==> config.mk <==
export PLATFORM = asap7
export DESIGN_NAME = mem_stage
export DESIGN_NICKNAME = d
export VERILOG_FILES = /design/src/rtl/mem_stage.sv
export SDC_FILE = /design/constraint.sdc
export NUM_CORES = 1
export LEC_CHECK = 0
export ABC_AREA = 1
export BUFFER_PORTS_ARGS = -buffer_cell BUFx2_ASAP7_75t_R
export CAP_MARGIN = 30
export CORE_UTILIZATION = 59
export CORNER = BC
export DETAILED_ROUTE_END_ITERATION = 7
export PLACE_DENSITY_LB_ADDON = 0.12
export REMOVE_ABC_BUFFERS = 1
export SLEW_MARGIN = 10
export SYNTH_ARGS = -nofsm -noshare
export SYNTH_HDL_FRONTEND = slang
export SYNTH_SLANG_ARGS = --single-unit
==> constraint.sdc <==
# times in ps, capacitances in fF
create_clock -name clk -period 935 [get_ports clk]
set_input_delay 46.75 -clock clk [delete_from_list [all_inputs] [get_ports clk]]
set_output_delay 46.75 -clock clk [all_outputs]
set_load 0.5 [all_outputs]
==> src/rtl/mem_stage.sv <==
// mem_stage -- memory-access pipeline stage.
//   Registers the EX->MEM bus, aligns and sign/zero-extends load data returned by
//   the data SRAM, and produces the MEM->WB bus plus the MEM->EX forwarding bus.
//   Non-load instructions pass through with no added latency. A load whose data
//   has not yet arrived raises stallreq_mem until data_sram_rvalid pulses.
//
// Ports:
//   clk, rst            rising-edge clock, asynchronous active-high reset
//   stall[5:0]          pipeline stall vector; [3] holds MEM input reg, [4] holds WB input reg
//   stallreq_mem        high while a load is waiting on read data
//   ex2mem_bus          {lsu_op[6:0], data_ram_sel[7:0], sel_load, rf_we, rf_waddr[4:0],
//                        ex_result[63:0], pc[63:0], inst[31:0]}
//   data_sram_rdata     64-bit read data, qualified by data_sram_rvalid (1-cycle pulse)
//   mem2wb_bus          {rf_we, rf_waddr[4:0], rf_wdata[63:0], pc[63:0], inst[31:0], misalign}
//   mem2ex_fwd          {rf_we, rf_waddr[4:0], rf_wdata[63:0]}
//
// Configuration:
//   MEM_MISALIGN_CHK_EN  when defined, misaligned lh/lhu/lw/lwu/ld set misalign and
//                        suppress the register write on both output buses.

module mem_stage #(
    parameter int EX2MEM_WD = 182,
    parameter int MEM2WB_WD = 167,
    parameter int MEM2EX_WD = 70
) (
    input  logic                 clk,
    input  logic                 rst,
    input  logic [5:0]           stall,
    output logic                 stallreq_mem,
    input  logic [EX2MEM_WD-1:0] ex2mem_bus,
    input  logic [63:0]          data_sram_rdata,
    input  logic                 data_sram_rvalid,
    output logic [MEM2WB_WD-1:0] mem2wb_bus,
    output logic [MEM2EX_WD-1:0] mem2ex_fwd
);

    // ------------------------------------------------------------------
    // Load FSM state encoding
    // ------------------------------------------------------------------
    typedef enum logic [1:0] {
        S_IDLE = 2'd0,   // no load outstanding (or load completing this cycle)
        S_WAIT = 2'd1,   // load issued, read data not yet returned
        S_HOLD = 2'd2    // read data captured, WB stalled; replay from buffer
    } state_t;

    // ------------------------------------------------------------------
    // Input pipeline register
    // ------------------------------------------------------------------
    logic [EX2MEM_WD-1:0] ex2mem_q;
    logic [EX2MEM_WD-1:0] ex2mem_d;

    // stall[3] without stall[4] means MEM is frozen but WB moves on, so a
    // bubble is inserted; with both set the instruction is simply held.
    always_comb begin
        ex2mem_d = ex2mem_q;
        if (!stall[3]) begin
            ex2mem_d = ex2mem_bus;
        end else if (!stall[4]) begin
            ex2mem_d = '0;
        end
    end

    always_ff @(posedge clk or posedge rst) begin
        if (rst) begin
            ex2mem_q <= '0;
        end else begin
            ex2mem_q <= ex2mem_d;
        end
    end

    // ------------------------------------------------------------------
    // Field extraction
    // ------------------------------------------------------------------
    logic [6:0]  lsu_op;
    logic [7:0]  data_ram_sel;
    logic        sel_load;
    logic        rf_we;
    logic [4:0]  rf_waddr;
    logic [63:0] ex_result;
    logic [63:0] pc;
    logic [31:0] inst;

    assign {lsu_op, data_ram_sel, sel_load, rf_we, rf_waddr,
            ex_result, pc, inst} = ex2mem_q;

    // lsu_op is one-hot; any set bit marks a load.
    logic is_load;
    assign is_load = |lsu_op;

    // ------------------------------------------------------------------
    // Load FSM and read-data buffer
    // ------------------------------------------------------------------
    state_t      state_q;
    logic [63:0] rbuf_q;

    // Read data that arrives while WB is stalled would be lost after its
    // one-cycle pulse, so it is captured and replayed from rbuf_q in HOLD.
    always_ff @(posedge clk or posedge rst) begin
        if (rst) begin
            state_q <= S_IDLE;
            rbuf_q  <= '0;
        end else begin
            case (state_q)
                S_IDLE: begin
                    if (is_load) begin
                        if (!data_sram_rvalid) begin
                            state_q <= S_WAIT;
                        end else if (stall[4]) begin
                            rbuf_q  <= data_sram_rdata;
                            state_q <= S_HOLD;
                        end
                    end
                end
                S_WAIT: begin
                    if (!is_load) begin
                        // Load flushed out by a bubble; nothing left to wait for.
                        state_q <= S_IDLE;
                    end else if (data_sram_rvalid) begin
                        if (stall[4]) begin
                            rbuf_q  <= data_sram_rdata;
                            state_q <= S_HOLD;
                        end else begin
                            state_q <= S_IDLE;
                        end
                    end
                end
                S_HOLD: begin
                    if (!stall[4]) begin
                        state_q <= S_IDLE;
                    end
                end
                default: begin
                    state_q <= S_IDLE;
                end
            endcase
        end
    end

    // Stall must drop in the very cycle rvalid arrives so the pipeline can
    // advance with the combinationally-used data; hence not registered.
    assign stallreq_mem = is_load && !data_sram_rvalid && (state_q != S_HOLD);

    // Load data is usable this cycle if it is arriving now or already buffered.
    logic data_ok;
    assign data_ok = (state_q == S_HOLD) || data_sram_rvalid;

    // ------------------------------------------------------------------
    // Load data alignment and extension
    // ------------------------------------------------------------------
    logic [63:0] load_raw;
    logic [63:0] load_shift;
    logic [63:0] load_ext;

    assign load_raw   = (state_q == S_HOLD) ? rbuf_q : data_sram_rdata;
    // Byte offset within the doubleword selects the starting byte lane.
    assign load_shift = load_raw >> {ex_result[2:0], 3'b000};

    always_comb begin
        load_ext = load_shift;
        unique case (lsu_op)
            7'b100_0000: load_ext = {{56{load_shift[7]}},  load_shift[7:0]};   // lb
            7'b010_0000: load_ext = {56'd0,                load_shift[7:0]};   // lbu
            7'b001_0000: load_ext = {{48{load_shift[15]}}, load_shift[15:0]};  // lh
            7'b000_1000: load_ext = {48'd0,                load_shift[15:0]};  // lhu
            7'b000_0100: load_ext = {{32{load_shift[31]}}, load_shift[31:0]};  // lw
            7'b000_0010: load_ext = {32'd0,                load_shift[31:0]};  // lwu
            default:     load_ext = load_shift;                                // ld / non-load
        endcase
    end

    logic [63:0] rf_wdata;
    assign rf_wdata = sel_load ? load_ext : ex_result;

    // ------------------------------------------------------------------
    // Misalignment detection (optional)
    // ------------------------------------------------------------------
    logic misalign;

`ifdef MEM_MISALIGN_CHK_EN
    always_comb begin
        misalign = 1'b0;
        if ((lsu_op[4] || lsu_op[3]) && ex_result[0]) begin
            misalign = 1'b1;
        end
        if ((lsu_op[2] || lsu_op[1]) && (ex_result[1:0] != 2'b00)) begin
            misalign = 1'b1;
        end
        if (lsu_op[0] && (ex_result[2:0] != 3'b000)) begin
            misalign = 1'b1;
        end
    end
`else
    // Misaligned loads simply return the shifted data and write normally.
    assign misalign = 1'b0;
`endif

    // ------------------------------------------------------------------
    // Output buses
    // ------------------------------------------------------------------
    logic wb_we;
    logic fwd_we;

    assign wb_we  = rf_we && !misalign;
    // EX must not forward a load result that has not arrived yet.
    assign fwd_we = wb_we && (!is_load || data_ok);

    assign mem2wb_bus = {wb_we, rf_waddr, rf_wdata, pc, inst, misalign};
    assign mem2ex_fwd = {fwd_we, rf_waddr, rf_wdata};

    // Byte-lane selects and unrelated stall bits are not needed for loads.
    logic unused_sigs;
    assign unused_sigs = ^{data_ram_sel, stall[5], stall[2:0]};

endmodule

==> asap7_excerpts/config.mk <==
# Excerpt of asap7/config.mk
# The design's config.mk overrides what is set with ?=.
export DONT_USE_CELLS          = *x1p*_ASAP7* *xp*_ASAP7*
export DONT_USE_CELLS          += SDF* ICG*
export MIN_ROUTING_LAYER       ?= M2
export MIN_CLK_ROUTING_LAYER   ?= M4
export MAX_ROUTING_LAYER       ?= M7
==> asap7_excerpts/tech.lef <==
# Excerpt of asap7/lef/asap7_tech_1x_201209.lef
LAYER M1
  TYPE ROUTING ;
  DIRECTION VERTICAL ;
  PITCH 0.036 ;
  WIDTH 0.018 ;
END M1
LAYER M2
  TYPE ROUTING ;
  DIRECTION HORIZONTAL ;
  WIDTH 0.018 ;
  PITCH 0.045 0.036 ;
END M2
LAYER M3
  TYPE ROUTING ;
  DIRECTION VERTICAL ;
  PITCH 0.036 ;
  WIDTH 0.018 ;
END M3
LAYER M4
  TYPE ROUTING ;
  DIRECTION HORIZONTAL ;
  PITCH 0.048 ;
  WIDTH 0.024 ;
END M4
LAYER M5
  TYPE ROUTING ;
  DIRECTION VERTICAL ;
  PITCH 0.048 ;
  WIDTH 0.024 ;
END M5
LAYER M6
  TYPE ROUTING ;
  DIRECTION HORIZONTAL ;
  PITCH 0.064 ;
  WIDTH 0.032 ;
END M6
LAYER M7
  TYPE ROUTING ;
  DIRECTION VERTICAL ;
  PITCH 0.064 ;
  WIDTH 0.032 ;
  TYPE ROUTING ;
  DIRECTION VERTICAL ;
END M7
# Excerpt of asap7/lef/asap7sc7p5t_28_R_1x_220121a.lef
SITE asap7sc7p5t
  CLASS CORE ;
  SIZE 0.054 BY 0.270 ;
END asap7sc7p5t
==> asap7_excerpts/setRC.tcl <==
# Excerpt of asap7/setRC.tcl
# Resistance in kohm and capacitance in fF, per um of wire. Final timing uses extracted values instead.
set_layer_rc -layer M2 -resistance 4.62311E-02 -capacitance 1.84542E-01
set_layer_rc -layer M3 -resistance 3.63251E-02 -capacitance 1.53955E-01
set_layer_rc -layer M4 -resistance 2.03083E-02 -capacitance 1.89434E-01
set_layer_rc -layer M5 -resistance 1.93005E-02 -capacitance 1.71593E-01
set_layer_rc -layer M6 -resistance 1.18619E-02 -capacitance 1.76146E-01
set_layer_rc -layer M7 -resistance 1.25311E-02 -capacitance 1.47030E-01
set_wire_rc -signal -resistance 3.23151E-02 -capacitance 1.73323E-01
set_wire_rc -clock -resistance 5.13971E-02 -capacitance 1.44549E-01
==> asap7_excerpts/cells.lib <==
/* An excerpt, not the whole library; the values are those that the flow read. It holds, for a
   selection of cell families, the type with the most total area after synthesis of the first run.
   It also covers part of the worst setup path after synthesis of the first run. Delay tables are
   given for some arcs of that path. The other tables are samples, cut to their first index points.
   All files have the units and conditions of the first. Everything else is left out. */
/* asap7/lib/NLDM/asap7sc7p5t_AO_RVT_FF_nldm_211120.lib.gz */
library (asap7sc7p5t_AO_RVT_FF_nldm_211120) {
  delay_model : table_lookup;
  capacitive_load_unit (1,ff);
  leakage_power_unit : "1pW";
  time_unit : "1ps";
  voltage_unit : "1V";
  nom_temperature : 0;
  nom_voltage : 0.77;
  operating_conditions (PVT_0P77V_0C) {
    process : 1;
    temperature : 0;
    voltage : 0.77;
  }
  lu_table_template (delay_template_7x7_x1) {
    variable_1 : input_net_transition;
    variable_2 : total_output_net_capacitance;
  }
  power_lut_template (power_template_7x7_x1) {
    variable_1 : input_transition_time;
    variable_2 : total_output_net_capacitance;
  }
  cell (AO22x1_ASAP7_75t_R) {
    area : 0.13122;
    leakage_power () {
      value : 71.8776;
    }
    pin (Y) {
      direction : output;
      function : "(A1 * A2) + (B1 * B2)";
      internal_power () {
        related_pin : "B2";
        when : "(!A1 * !A2 * B1)";
        rise_power (power_template_7x7_x1) {
          index_1 ("5, 10, 20");
          index_2 ("0.72, 1.44");
          values ( \
            "0.130916, 0.136269", \
            "0.126474, 0.131515", \
            "0.122539, 0.12591" \
          );
        }
      }
    }
    pin (A1) {
      direction : input;
      capacitance : 0.415121;
    }
    pin (A2) {
      direction : input;
      capacitance : 0.451093;
    }
    pin (B1) {
      direction : input;
      capacitance : 0.439486;
    }
    pin (B2) {
      direction : input;
      capacitance : 0.466129;
    }
  }
  cell (AOI21x1_ASAP7_75t_R) {
    area : 0.11664;
    pin (Y) {
      direction : output;
      function : "(!A1 * !B) + (!A2 * !B)";
      timing () {
        related_pin : "A1";
        timing_sense : negative_unate;
        timing_type : combinational;
        cell_fall (delay_template_7x7_x1) {
          index_1 ("5, 10, 20, 40, 80, 160, 320");
          index_2 ("0.36, 0.72, 1.44, 2.88, 5.76, 11.52, 23.04");
          values ( \
            "5.51302, 6.27538, 7.81533, 10.717, 16.4825, 28.006, 50.8797", \
            "6.77372, 7.69023, 9.24866, 12.1756, 17.986, 29.4438, 52.3248", \
            "8.44254, 9.59539, 11.6772, 15.1407, 21.0177, 32.4802, 55.4342", \
            "10.4824, 11.9973, 14.7353, 19.315, 26.7816, 38.7361, 61.7303", \
            "13.1093, 15.0136, 18.5546, 24.4104, 34.1951, 49.7309, 74.2689", \
            "16.2209, 18.8144, 23.2146, 30.9291, 43.7946, 63.9627, 95.6894", \
            "19.7663, 23.1971, 29.0165, 39.1292, 55.4806, 82.2676, 123.431" \
          );
        }
      }
    }
    pin (A1) {
      direction : input;
      capacitance : 1.23979;
    }
    pin (A2) {
      direction : input;
      capacitance : 1.08977;
    }
    pin (B) {
      direction : input;
      capacitance : 1.24162;
    }
  }
}
/* asap7/lib/NLDM/asap7sc7p5t_INVBUF_RVT_FF_nldm_220122.lib.gz */
library (asap7sc7p5t_INVBUF_RVT_FF_nldm_211120) {
  cell (BUFx2_ASAP7_75t_R) {
    area : 0.0729;
    leakage_power () {
      value : 86.9786;
    }
    pin (Y) {
      direction : output;
      function : "A";
    }
    pin (A) {
      direction : input;
      capacitance : 0.577042;
    }
  }
}
/* asap7/lib/NLDM/asap7sc7p5t_SIMPLE_RVT_FF_nldm_211120.lib.gz */
library (asap7sc7p5t_SIMPLE_RVT_FF_nldm_250407) {
  lu_table_template (delay_template_7x7) {
    variable_1 : input_net_transition;
    variable_2 : total_output_net_capacitance;
  }
  cell (NAND2x1_ASAP7_75t_R) {
    area : 0.08748;
    cell_leakage_power : 73.0228;
    leakage_power () {
      value : 73.0228;
    }
    pin (Y) {
      direction : output;
      function : "(!A) + (!B)";
    }
    pin (A) {
      direction : input;
      capacitance : 1.07898;
    }
    pin (B) {
      direction : input;
      capacitance : 1.08055;
    }
  }
  cell (NOR2x1_ASAP7_75t_R) {
    area : 0.08748;
    cell_leakage_power : 45.8729;
    leakage_power () {
      value : 45.8729;
    }
    pin (Y) {
      direction : output;
      function : "(!A * !B)";
      timing () {
        related_pin : "B";
        timing_sense : negative_unate;
        timing_type : combinational;
        cell_rise (delay_template_7x7) {
          index_1 ("5, 10, 20, 40, 80, 160, 320");
          index_2 ("0.72, 1.44, 2.88, 5.76, 11.52, 23.04, 46.08");
          values ( \
            "5.97304, 7.93538, 11.7201, 19.1487, 33.8854, 63.3077, 122.093", \
            "7.35075, 9.4301, 13.2457, 20.7021, 35.4657, 64.9064, 123.721", \
            "9.11875, 11.9025, 16.3684, 23.8618, 38.6546, 68.128, 126.977", \
            "11.4874, 15.1058, 20.9371, 30.0901, 45.1159, 74.5354, 133.43", \
            "14.5919, 19.3293, 27.0275, 39.0425, 57.5385, 87.6138, 146.398", \
            "18.7822, 24.9336, 34.8863, 50.7146, 75.1764, 112.421, 172.605", \
            "24.3169, 32.3296, 45.2711, 65.9873, 98.0907, 147.468, 222.148" \
          );
        }
      }
    }
    pin (A) {
      direction : input;
      capacitance : 1.08944;
    }
    pin (B) {
      direction : input;
      capacitance : 1.10419;
    }
  }
}
/* asap7/lib/NLDM/asap7sc7p5t_SEQ_RVT_FF_nldm_220123.lib */
library (asap7sc7p5t_SEQ_RVT_FF_nldm_220123) {
  power_lut_template (passive_power_template_7x1) {
    variable_1 : input_transition_time;
  }
  cell (DFFASRHQNx1_ASAP7_75t_R) {
    area : 0.37908;
    leakage_power () {
      value : 190.671;
    }
    pin (QN) {
      direction : output;
      function : "IQN";
    }
    pin (CLK) {
      direction : input;
      capacitance : 0.503152;
      internal_power () {
        when : "(!D * !RESETN * !SETN * !QN)";
        rise_power (passive_power_template_7x1) {
          index_1 ("5, 10");
          values ( \
            "0.3345, 0.32966" \
          );
        }
      }
    }
    pin (D) {
      direction : input;
      capacitance : 0.623429;
    }
    pin (RESETN) {
      direction : input;
      capacitance : 0.802909;
    }
    pin (SETN) {
      direction : input;
      capacitance : 1.16446;
    }
    ff (IQN,IQNN) {
      clear : "!SETN";
      clocked_on : "CLK";
      next_state : "!D";
      preset : "!RESETN";
    }
  }
}
# == The excerpt's cells in the synthesized netlist of the first run ==
# synth_cells_by_type
lib_cell,n,area_um2
DFFASRHQNx1,240,90.979
AO22x1,174,22.832
AOI21x1,176,20.529
BUFx2,263,19.173
NAND2x1,126,11.022
NOR2x1,123,10.760
types not in the excerpt (28),617,48.901
all cells,1719,224.197

# == Worst setup path after synthesis of the first run, arc by arc ==
# Ideal clock, no wire load.
# synth_launch
kind,reg2out
launch_clock_arrival_ps,0.0
# synth_path_arcs
lib_cell,arc,edges,input_slew_ps,fanout,output_load_fF,cell_delay_ps,t_out_ps
DFFASRHQNx1,CLK to QN,rise to rise,0.0,3,3.70,47.5,47.5
INVx3,A to Y,rise to fall,32.1,10,10.62,18.8,66.3
NAND2x2,B to Y,fall to rise,24.2,4,4.23,16.1,82.4
BUFx6f,A to Y,rise to rise,19.2,10,10.17,19.0,101.4
BUFx6f,A to Y,rise to rise,13.8,10,10.40,17.8,119.2
NOR2x1,B to Y,rise to fall,13.9,1,0.63,7.5,126.7
AO21x1,B to Y,fall to fall,11.3,2,1.63,19.1,145.8
NAND2x1,B to Y,fall to rise,11.6,1,1.38,10.2,156.0
OAI21x1,B to Y,rise to fall,17.6,2,2.18,12.9,168.9
NOR2x1,B to Y,fall to rise,16.5,1,1.05,9.7,178.5
NOR2x1,A to Y,rise to fall,13.1,2,2.17,12.9,191.5
AOI21x1,A2 to Y,fall to rise,16.1,1,1.22,11.3,202.8
AOI21x1,A1 to Y,rise to fall,17.7,2,1.08,10.1,212.9
BUFx2,A to Y,fall to fall,12.2,1,0.50,14.3,227.2
# synth_path_end
arrival_time_ps,227.2
required_time_ps,888.2
path_slack_ps,661.0

==> out/results.ini, run 1 <==
[worst_setup_path]
crit_path_top_delay_cell = DFFASRHQNx1
cp-end-kind = output pin
critical_path.startpoint_type = register
cp.required_ps = 888
crit_fanout = 53
cp.buffers_inverters = 3
crit_type = reg2out
worst_path_most_repeated_cell = NOR2x1
slowest_delay_ps = 83
crit_family = buffers and inverters
path_cells = INVx3 > NAND2x2 > BUFx3 > NOR2x1 > AO21x1 > NAND2x1 > OAI21x1 > NOR2x1 > NOR2x1 > AOI21x1 > AOI21x1 > BUFx2
cp.arrival_ps = 472

[logic_synthesis]
ys_top_cells_by_area = DFFASRHQNx1, AO22x1, AOI21x1
synth_comb_area_leader = compound AO/OA/AOI/OAI gates
ys_ff_latch = 240
synth-simple-area-share_pct = 15.11
synth_adder_area_share_pct = 0
synth_compound_area_share_pct = 29.77
synth_cells = 1719
yosysSeqAreaShare_pct = 40.58
avgSynthCellArea_sq_um = 0.1304
async_flop_share_pct = 100.0
synth_warnings = 1
synth_ff_type = DFFASRHQNx1
synth_xor_area_share_pct = 0.07154
synth.distinct_cells = 34
netlist_area_sq_um = 224.2
yosys.area.top_type = DFFASRHQNx1
synth_top_area_share_pct = 40.58

[global_routing]
grt_overflow = 0
grt_pass1_vias = 18960
grt_pass1_wl_um = 10290
grt_max_degree = 95
grtUsageTotal_pct = 17.45

[sta]
hold_viol_final = 0
final-max-slew-violation-count = 0
tightestPinTransition_ps = 201.7
period_needed_ps = 519.1
grt_setup_unrepaired = no
clock_skew_ps = 6.018
timing.final.crit_share_pct = 55.52
slew_headroom_pct = 36.98
fmax_mhz = 1926
fin_tns_setup_ps = 0
setup_viol = 0
holdWs_ps = 3.948

[cts]
clk_pin_slew_ps = 14
cts_tree = done
cts_buffers = 29
ctsHtreeMaxLevel = 1
ctsResizeCount = 0
clockBufferDepth = 3
cts_sinks = 240
ctsRootBufferMaster = BUFx4
clk_latency_ps = 78

[place]
port_buffers = 479
dp_hpwl_um = 4278
gp_congestion = 0.6061

[finish]
utilization_pct = 79.47
layout_commonest_cell = BUFx2
drive_above_1_share_pct = 42.23
nNetsFinal = 2913
diodes = 0
syn2layout_area_growth_pct = 32.10
mostFrequentLayoutCells = BUFx2, DFFASRHQNx1, TIEHIx1, INVx1, AOI21x1
fillers = 1590

[die]
die_width_um = 21.49
io_pins = 493
die_y_um = 21.49
placement_rows = 71
coreArea_sq_um = 372.7
initial_core_util_pct = 60.16
die-area_sq_um = 461.9

[flow_run]
cap_violations = 0

[detailed_routing]
drt-total-wl_um = 6810
route.detailed.drc = 0
viasPerCell = 7.161
num_vias = 20200
wl_m4_um = 1160
ant_nets = 0
detail_route.iter0.violations = 364
firstDrtPassIters = 4
m3_wirelength_um = 3313
wl_m2_um = 2009
routedWlPerCell_um = 2.415

[hold_path]
min_path_type = in2reg

[power]
vdd_drop_max_mv = 1.537
powerDensity_nw_per_um2 = 4109
cellLeakagePower_uw = 0.1355

[status]
status = finished, final reports clean

==> flip-flops by register name, indices dropped and copies added (netlist names) <==
name and count:
ex2mem_q 174, rbuf_q 64, state_q 2
==> power by group <==
part	leakage [uW]	internal, uW	switching (uW)
Combinational	0.102	217	249
Clock	0.00662	205	149
Sequential	0.0271	360	36.2
==> per-layer routing <==
layer	track usage, %	vias up
M1	-	7100
M2	37.45	10710
M3	35.90	2058
M4	7.724	321
M5	4.759	4
M6	0	0
M7	0	-
==> final cells by class <==
type / count / area, sq um / area share (%)
tie cells: 241 / 10.54 / 3.559
well taps: 142 / 4.141 / 1.398
flip-flops and latches: 240 / 90.98 / 30.72
inverters: 226 / 10.00 / 3.377
multi-input cells: 958 / 100.8 / 34.03
clock inverters: 3 / 0.4957 / 0.1674
repair buffers: 962 / 71.72 / 24.22
clock buffers: 48 / 7.494 / 2.530
==> kinds of logic (layout without fill, tap and decap cells) <==
group,Yosys count,count (layout)
flops,240,240
compound gates,583,583
other cells,2,241
buf+inv,519,1239
simple gates,374,374
xor+xnor,1,1
==> worst register-to-register path: cells and delay by family (launching register included) <==
kind | cells | stage delay (ps)
AOI/OAI and AO/OA | 2 | 85
buffers and inverters | 1 | 59
and+or+nand+nor | 2 | 94
DFF | 1 | 82
==> final timing paths <==
check	from	endpoint	slack (ps)	depth (start not counted)
worst max-delay path	state_q[1]$_DFFE_PP0P_	mem2ex_fwd[32]	416	12
worst min-delay path	ex2mem_bus[14]	ex2mem_q[14]$_DFFE_PP0P_	4	4
worst max register to register	state_q[1]$_DFFE_PP0P_	rbuf_q[31]$_DFFE_PP0P_	603	5
worst min register to register	ex2mem_q[105]$_DFFE_PP0P_	ex2mem_q[105]$_DFFE_PP0P_	47	2
max in group asynchronous	rst	ex2mem_q[98]$_DFFE_PP0P_	665	7
min in group asynchronous	rst	ex2mem_q[41]$_DFFE_PP0P_	14	4
==> repair_timing <==
action | 4_1_cts | 5_1_grt
endpoints found under the hold margin | 280 | 0
setup endpoints to repair | 0 | 0
setup buffers | 0 | 0
hold buffers | 462 | 0
==> cells in the mapped netlist (2+ instances only) <==
cell type    number
OA21x2           20
OAI21x1          82
AND3x1           25
INVx2             3
DFFASRHQNx1     240
NAND2x1         126
BUFx6f            8
BUFx4f            2
NOR3x1            7
BUFx3            17
OA211x2           5
NAND3x1           3
AND2x2           78
BUFx2           263
OR2x2             4
AOI21x1         176
AND4x1            3
NOR2x1          123
INVx1           222
AOI22x1           2
AO22x1          174
AO21x1          123
BUFx4             2
==> metrics by stage <==
stage	setup WS, ps	cells	instance area (sq um)	power [uW]
after floorplan	334.0	1665	212.3	725.0
after global placement	506.5	2302	252.9	807.0
after detailed placement	509.3	2307	254.5	812.5
after CTS	422.8	2820	296.2	1203
after global routing	396.0	2820	296.2	1248
final	415.9	2820	296.2	1217
Power figures use the tool's default switching activity.
==> inputs of run 2 (changes only) <==
CORE_UTILIZATION = 49   (was 59)
clock period = 460 ps   (was 935 ps; I/O delays follow)
==> out/results.ini, run 2 (synthesis results as in run 1) <==
[status]
status = finished, final reports clean  ; unchanged

[worst_setup_path]
crit_path_top_delay_cell = DFFASRHQNx1  ; unchanged
crit_family = buffers and inverters  ; unchanged
crit_fanout = 50  ; was 53
worstReg2RegStart = ex2mem_q[180]$_DFFE_PP0P_  ; was state_q[1]$_DFFE_PP0P_
r2r_slack_ps = 105  ; was 603 ps
cp.arrival_ps = 403  ; was 472 ps
slowest_delay_ps = 77  ; was 83 ps
cp-end-kind = output pin  ; unchanged
critical_path.startpoint_type = register  ; unchanged
crit_type = reg2out  ; unchanged
cp.required_ps = 437  ; was 888 ps
rr_worst_depth = 7  ; was 5
cp.buffers_inverters = 4  ; was 3
path_cells = INVx2 > BUFx3 > NAND2x1 > OAI21x1 > NAND2x1 > INVx1 > AOI21x1 > AOI21x1 > BUFx2  ; was INVx3 > NAND2x2 > BUFx3 > NOR2x1 > AO21x1 > NAND2x1 > OAI21x1 > NOR2x1 > NOR2x1 > AOI21x1 > AOI21x1 > BUFx2
r2r_end = rbuf_q[30]$_DFFE_PP0P_  ; was rbuf_q[31]$_DFFE_PP0P_

[place]
port_buffers = 479  ; unchanged
dp_hpwl_um = 4426  ; was 4278 um
gp_congestion = 0.5918  ; was 0.6061

[cts]
ctsRootBufferMaster = BUFx8  ; was BUFx4
clockBufferDepth = 3  ; unchanged
cts_sinks = 240  ; unchanged
clk_pin_slew_ps = 22  ; was 14 ps
clk_latency_ps = 66  ; was 78 ps
cts_tree = done  ; unchanged
ctsResizeCount = 0  ; unchanged
cts_buffers = 15  ; was 29
ctsHtreeMaxLevel = 1  ; unchanged

[finish]
drive_above_1_share_pct = 46.73  ; was 42.23%
nNetsFinal = 3152  ; was 2,913
fillers = 2220  ; was 1,590
syn2layout_area_growth_pct = 39.28  ; was 32.10%
layout_commonest_cell = BUFx2  ; unchanged
mostFrequentLayoutCells = BUFx2, DFFASRHQNx1, TIEHIx1, INVx1, AOI21x1  ; unchanged
largest_reg_flops = 174  ; unchanged
diodes = 0  ; unchanged
reg_top3 = ex2mem_q (174), rbuf_q (64), state_q (2)  ; unchanged
top_register = ex2mem_q  ; unchanged
utilization_pct = 69.51  ; was 79.47%

[sta]
period_needed_ps = 425.8
final-max-slew-violation-count = 0  ; unchanged
clock_skew_ps = 7.413  ; was 6.018 ps
fmax_mhz = 2349
slew_headroom_pct = 10.01  ; was 36.98%
hold_viol_final = 0  ; unchanged
tightestPinTransition_ps = 288.0  ; was 201.7 ps
grt_setup_unrepaired = no  ; unchanged
setup_viol = 0  ; unchanged
fin_tns_setup_ps = 0  ; unchanged
timing.final.crit_share_pct = 92.57

[die]
placement_rows = 78  ; was 71
die_y_um = 23.39  ; was 21.49 um
die-area_sq_um = 547.1  ; was 461.9 sq um
initial_core_util_pct = 49.91  ; was 60.16%
die_width_um = 23.39  ; was 21.49 um
coreArea_sq_um = 449.2  ; was 372.7 sq um
io_pins = 493  ; unchanged

[detailed_routing]
detail_route.iter0.violations = 408  ; was 364
routedWlPerCell_um = 2.299  ; was 2.415 um
firstDrtPassIters = 4  ; unchanged
wl_m2_um = 2314  ; was 2009 um
drt-total-wl_um = 7034  ; was 6810 um
m3_wirelength_um = 3351  ; was 3313 um
wl_m4_um = 1046  ; was 1160 um
num_vias = 20910  ; was 20.20k
route.detailed.drc = 0  ; unchanged
ant_nets = 0  ; unchanged
viasPerCell = 6.832  ; was 7.161

[hold_path]
min_from = data_sram_rdata[28]  ; was ex2mem_bus[14]
min_path_type = in2reg  ; unchanged
holdPathStages = 5  ; was 4
worstHoldEndpoint = rbuf_q[28]$_DFFE_PP0P_  ; was ex2mem_q[14]$_DFFE_PP0P_

[global_routing]
grt_overflow = 0  ; unchanged
grtUsageTotal_pct = 14.32  ; was 17.45%
grt_pass1_wl_um = 10170  ; was 10,290 um
grt_pass1_vias = 18380  ; was 18.96k
grt_max_degree = 92  ; was 95

[power]
vdd_drop_max_mv = 4.216  ; was 1.537 mV
cellLeakagePower_uw = 0.1453  ; was 0.1355 uW
powerDensity_nw_per_um2 = 7884  ; was 4109 nW/um^2
power_uw = 2462  ; was 1217 uW

[flow_run]
cap_violations = 0  ; unchanged

## run 2: changes by cell type in the layout (fill, tap and decap cells not counted), moves of 2 or more
cell,delta
BUFx16f,+9
BUFx8,-28
BUFx6f,+4
BUFx4,-3
BUFx2,+232
BUFx3,+13
BUFx12,-2
## run 2: layout make-up
class                           instances  area, sq um  area share (%)
Clock buffer                           20        5.161           1.653
Clock inverter                          4       0.3353          0.1074
Inverter                              226        10.00           3.203
Multi-Input combinational cell        958        100.8           32.28
Sequential cell                       240        90.98           29.14
Tap cell                              156        4.549           1.457
Tie cell                              241        10.54           3.376
Timing Repair Buffer                 1215        89.90           28.79
## run 2: what timing repair did
item                       4_1_cts  5_1_grt
setup buffers                    0       10
hold buffers                   472      229
setup endpoints to repair        0       19
hold endpoints to repair       267       84
## run 2: routing by layer
layer  track usage, %  vias to the layer above  part of all wire [%]
M1                  -                     7565                     -
M2              32.43                    11140                    33
M3              27.45                     1919                    48
M4              5.730                      280                    15
M5              5.134                        0                   4.6
M6                  0                        0                     0
M7                  0                        -                     0
## run 2: report_power, final
part	internal (uW)	total, uW	leakage (uW)	switching, uW
clock network	317	613	0.00531	296
logic	517	1050	0.113	533
registers	730	799	0.0271	69.0
total	1560	2460	0.145	898
## run 2: through the flow
| stage | cell area [sq um] | worst slack (ps) | hold WS (ps) | cells |
|---|---|---|---|---|
| 2_1_floorplan | 212.3 | -117.2 | 25.92 | 1665 |
| 3_3_place_gp | 254.1 | 87.00 | 37.78 | 2323 |
| 3_5_place_dp | 254.7 | 84.57 | 37.97 | 2325 |
| 4_1_cts | 294.6 | 13.73 | -29.51 | 2821 |
| 5_1_grt | 312.3 | 24.96 | 1.695 | 3060 |
| 6_report | 312.3 | 34.20 | 2.422 | 3060 |
## run 2: worst max path at each step
stage                              from         endpoint  slack (ps)  cells past startpoint
2_1_floorplan  ex2mem_q[96]$_DFFE_PP0P_   mem2ex_fwd[32]        -117                      8
6_report       ex2mem_q[96]$_DFFE_PP0P_   mem2ex_fwd[48]          34                      9
3_5_place_dp     state_q[1]$_DFFE_PP0P_   mem2ex_fwd[58]          85                     11
4_1_cts          state_q[1]$_DFFE_PP0P_   mem2ex_fwd[58]          14                     11
5_1_grt        ex2mem_q[96]$_DFFE_PP0P_   mem2ex_fwd[48]          25                      9
3_3_place_gp     state_q[1]$_DFFE_PP0P_  mem2wb_bus[137]          87                     11
## run 2: tightest hold or removal path, cell delays in order
cell and delay (ps):
BUFx2 11, BUFx2 14, BUFx2 13, AND3x1 10, AO21x1 12
==> inputs of run 3 (changes only) <==
CORE_ASPECT_RATIO = 0.75   (was unset)
==> out/results.ini, run 3 (synthesis results as in run 1) <==
[status]
status = finished, final reports clean  ; unchanged

[worst_setup_path]
crit_type = reg2out  ; unchanged
critical_path.startpoint_type = register  ; unchanged
cp.arrival_ps = 433  ; was 403 ps
cp.required_ps = 437  ; about the same
cp-end-kind = output pin  ; unchanged
crit_fanout = 65  ; was 50

[place]
place_area_sq_um = 254.6  ; was 254.7 sq um
gp_congestion = 0.5733  ; was 0.5918
pre_cts_slack_ps = 90.60  ; was 84.57 ps
port_buffers = 479  ; unchanged
dp_hpwl_um = 4355  ; was 4426 um

[flow_run]
cap_violations = 0  ; unchanged

[finish]
syn2layout_area_growth_pct = 38.93  ; was 39.28%
reg_top3 = ex2mem_q (174), rbuf_q (64), state_q (2)  ; unchanged
largest_reg_flops = 174  ; unchanged
drive_above_1_share_pct = 46.56  ; was 46.73%
mostFrequentLayoutCells = BUFx2, DFFASRHQNx1, TIEHIx1, INVx1, AOI21x1  ; unchanged
top_register = ex2mem_q  ; unchanged
nNetsFinal = 3142  ; was 3,152
design_area_sq_um = 311.5  ; was 312.3 sq um
utilization_pct = 68.90  ; was 69.51%
diodes = 0  ; unchanged
layout_commonest_cell = BUFx2  ; unchanged

[detailed_routing]
routedWlPerCell_um = 2.217  ; was 2.299 um
num_vias = 20550  ; was 20.91k
drt-total-wl_um = 6719  ; was 7034 um
firstDrtPassIters = 4  ; unchanged
detail_route.iter0.violations = 395  ; was 408
ant_nets = 0  ; unchanged
route.detailed.drc = 0  ; unchanged
viasPerCell = 6.781  ; was 6.832

[cts]
clk_pin_slew_ps = 17  ; was 22 ps
ctsRootBufferMaster = BUFx8  ; unchanged
cts_buffers = 14  ; was 15
cts_sinks = 240  ; unchanged
cts_tree = done  ; unchanged
clockBufferDepth = 3  ; unchanged
clk_latency_ps = 64  ; was 66 ps
ctsHtreeMaxLevel = 1  ; unchanged

[die]
die_width_um = 26.70  ; was 23.39 um
die_y_um = 20.52  ; was 23.39 um
die-area_sq_um = 548.0  ; was 547.1 sq um
io_pins = 493  ; unchanged
coreArea_sq_um = 452.1  ; was 449.2 sq um
placement_rows = 68  ; was 78
initial_core_util_pct = 49.59  ; was 49.91%

[sta]
fmax_mhz = 2193  ; was 2349 MHz
grt_setup_unrepaired = yes  ; was no
hold_viol_final = 0  ; unchanged
slew_headroom_pct = 17.15  ; was 10.01%
worst_slack_ps = 3.997  ; was 34.20 ps
setup_viol = 0  ; unchanged
timing.final.crit_share_pct = 99.13  ; was 92.57%
fin_tns_setup_ps = 0  ; unchanged
final-max-slew-violation-count = 0  ; unchanged
tightestPinTransition_ps = 265.1  ; was 288.0 ps
clock_skew_ps = 5.173  ; was 7.413 ps
period_needed_ps = 456.0  ; was 425.8 ps

[global_routing]
grt_max_degree = 92  ; unchanged
grt_util_m3_pct = 29.02  ; was 27.45%
grt_pass1_wl_um = 9835  ; was 10,170 um
grt_pass1_vias = 18430  ; was 18.38k
grt_overflow = 0  ; unchanged
grtUsagem2_pct = 30.40  ; was 32.43%
grtUsageTotal_pct = 13.99  ; was 14.32%
m4_usage_pct = 4.002  ; was 5.730%
gr-max-usage-layer = M2  ; unchanged

[power]
vdd_drop_max_mv = 3.294  ; was 4.216 mV
power_uw = 2462  ; about the same
powerDensity_nw_per_um2 = 7905  ; was 7884 nW/um^2
cellLeakagePower_uw = 0.1449  ; was 0.1453 uW

[hold_path]
min_path_type = in2reg  ; unchanged

[run 3: changes by cell type in the layout (fill, tap and decap cells not counted)]
cell     change
BUFx3       -14
BUFx16f      +1
INVx2        -1
INVx4        +1
BUFx8        +2
INVx5        -1
BUFx6f       +3
BUFx2        +1
INVx3        -1
[run 3: per-layer routing]
metal	vias to the layer above	routed length, um
M7	-	1
M6	6	0
M5	6	392
M4	398	774
M3	1586	3361
M2	11010	2188
M1	7546	-
[run 3: worst paths after layout]
kind                       cells after the start              startpoint  slack, ps                       end
max in group asynchronous                      7                     rst        350  ex2mem_q[91]$_DFFE_PP0P_
min reg2reg                                    2  rbuf_q[28]$_DFFE_PP0P_         50    rbuf_q[28]$_DFFE_PP0P_
min in group asynchronous                      6                     rst         11  ex2mem_q[58]$_DFFE_PP0P_
max                                           12  state_q[1]$_DFFE_PP0P_          4             mem2ex_fwd[5]
min                                            5          ex2mem_bus[78]          5  ex2mem_q[78]$_DFFE_PP0P_
max reg2reg                                    6  state_q[1]$_DFFE_PP0P_        130    rbuf_q[43]$_DFFE_PP0P_
[run 3: layout make-up]
cell class | instances | area [sq um]
Tap cell | 136 | 3.966
Timing Repair Buffer | 1206 | 89.51
Multi-Input combinational cell | 958 | 100.8
Tie cell | 241 | 10.54
Clock buffer | 22 | 5.511
Clock inverter | 2 | 0.1750
Fill cell | 2252 | 140.6
Inverter | 226 | 10.02
Sequential cell | 240 | 90.98
[run 3: critical path, cell delays in order, from the launching register on]
cell	delay, ps
DFFASRHQNx1	82
INVx3	35
NAND2x2	15
BUFx6f	24
NAND2x1	32
OAI21x1	19
NAND2x1	17
NAND2x1	16
NAND2x1	12
NAND2x1	13
AO21x1	18
AO21x1	19
BUFx2	16
[run 3: power by group]
group	internal, uW	leakage [uW]	switching (uW)	total, uW
clock	334	0.00550	289	623
sequential	731	0.0271	74.0	804
combinational	514	0.112	521	1030
total	1580	0.145	884	2460
[run 3: repair_timing]
| action | 4_1_cts | 5_1_grt |
|---|---|---|
| endpoints found under the hold margin | 312 | 85 |
| endpoints found under the setup margin | 0 | 2 |
| setup buffers | 0 | 0 |
| resized for setup | 0 | 1 |
| hold buffers | 469 | 233 |
[run 3: metrics by stage]
stage,hold slack (ps),std cells
4_1_cts,-30.20,2798
3_3_place_gp,37.75,2301
5_1_grt,1.648,3031
3_5_place_dp,33.77,2305
2_1_floorplan,25.92,1665
6_report,5.051,3031
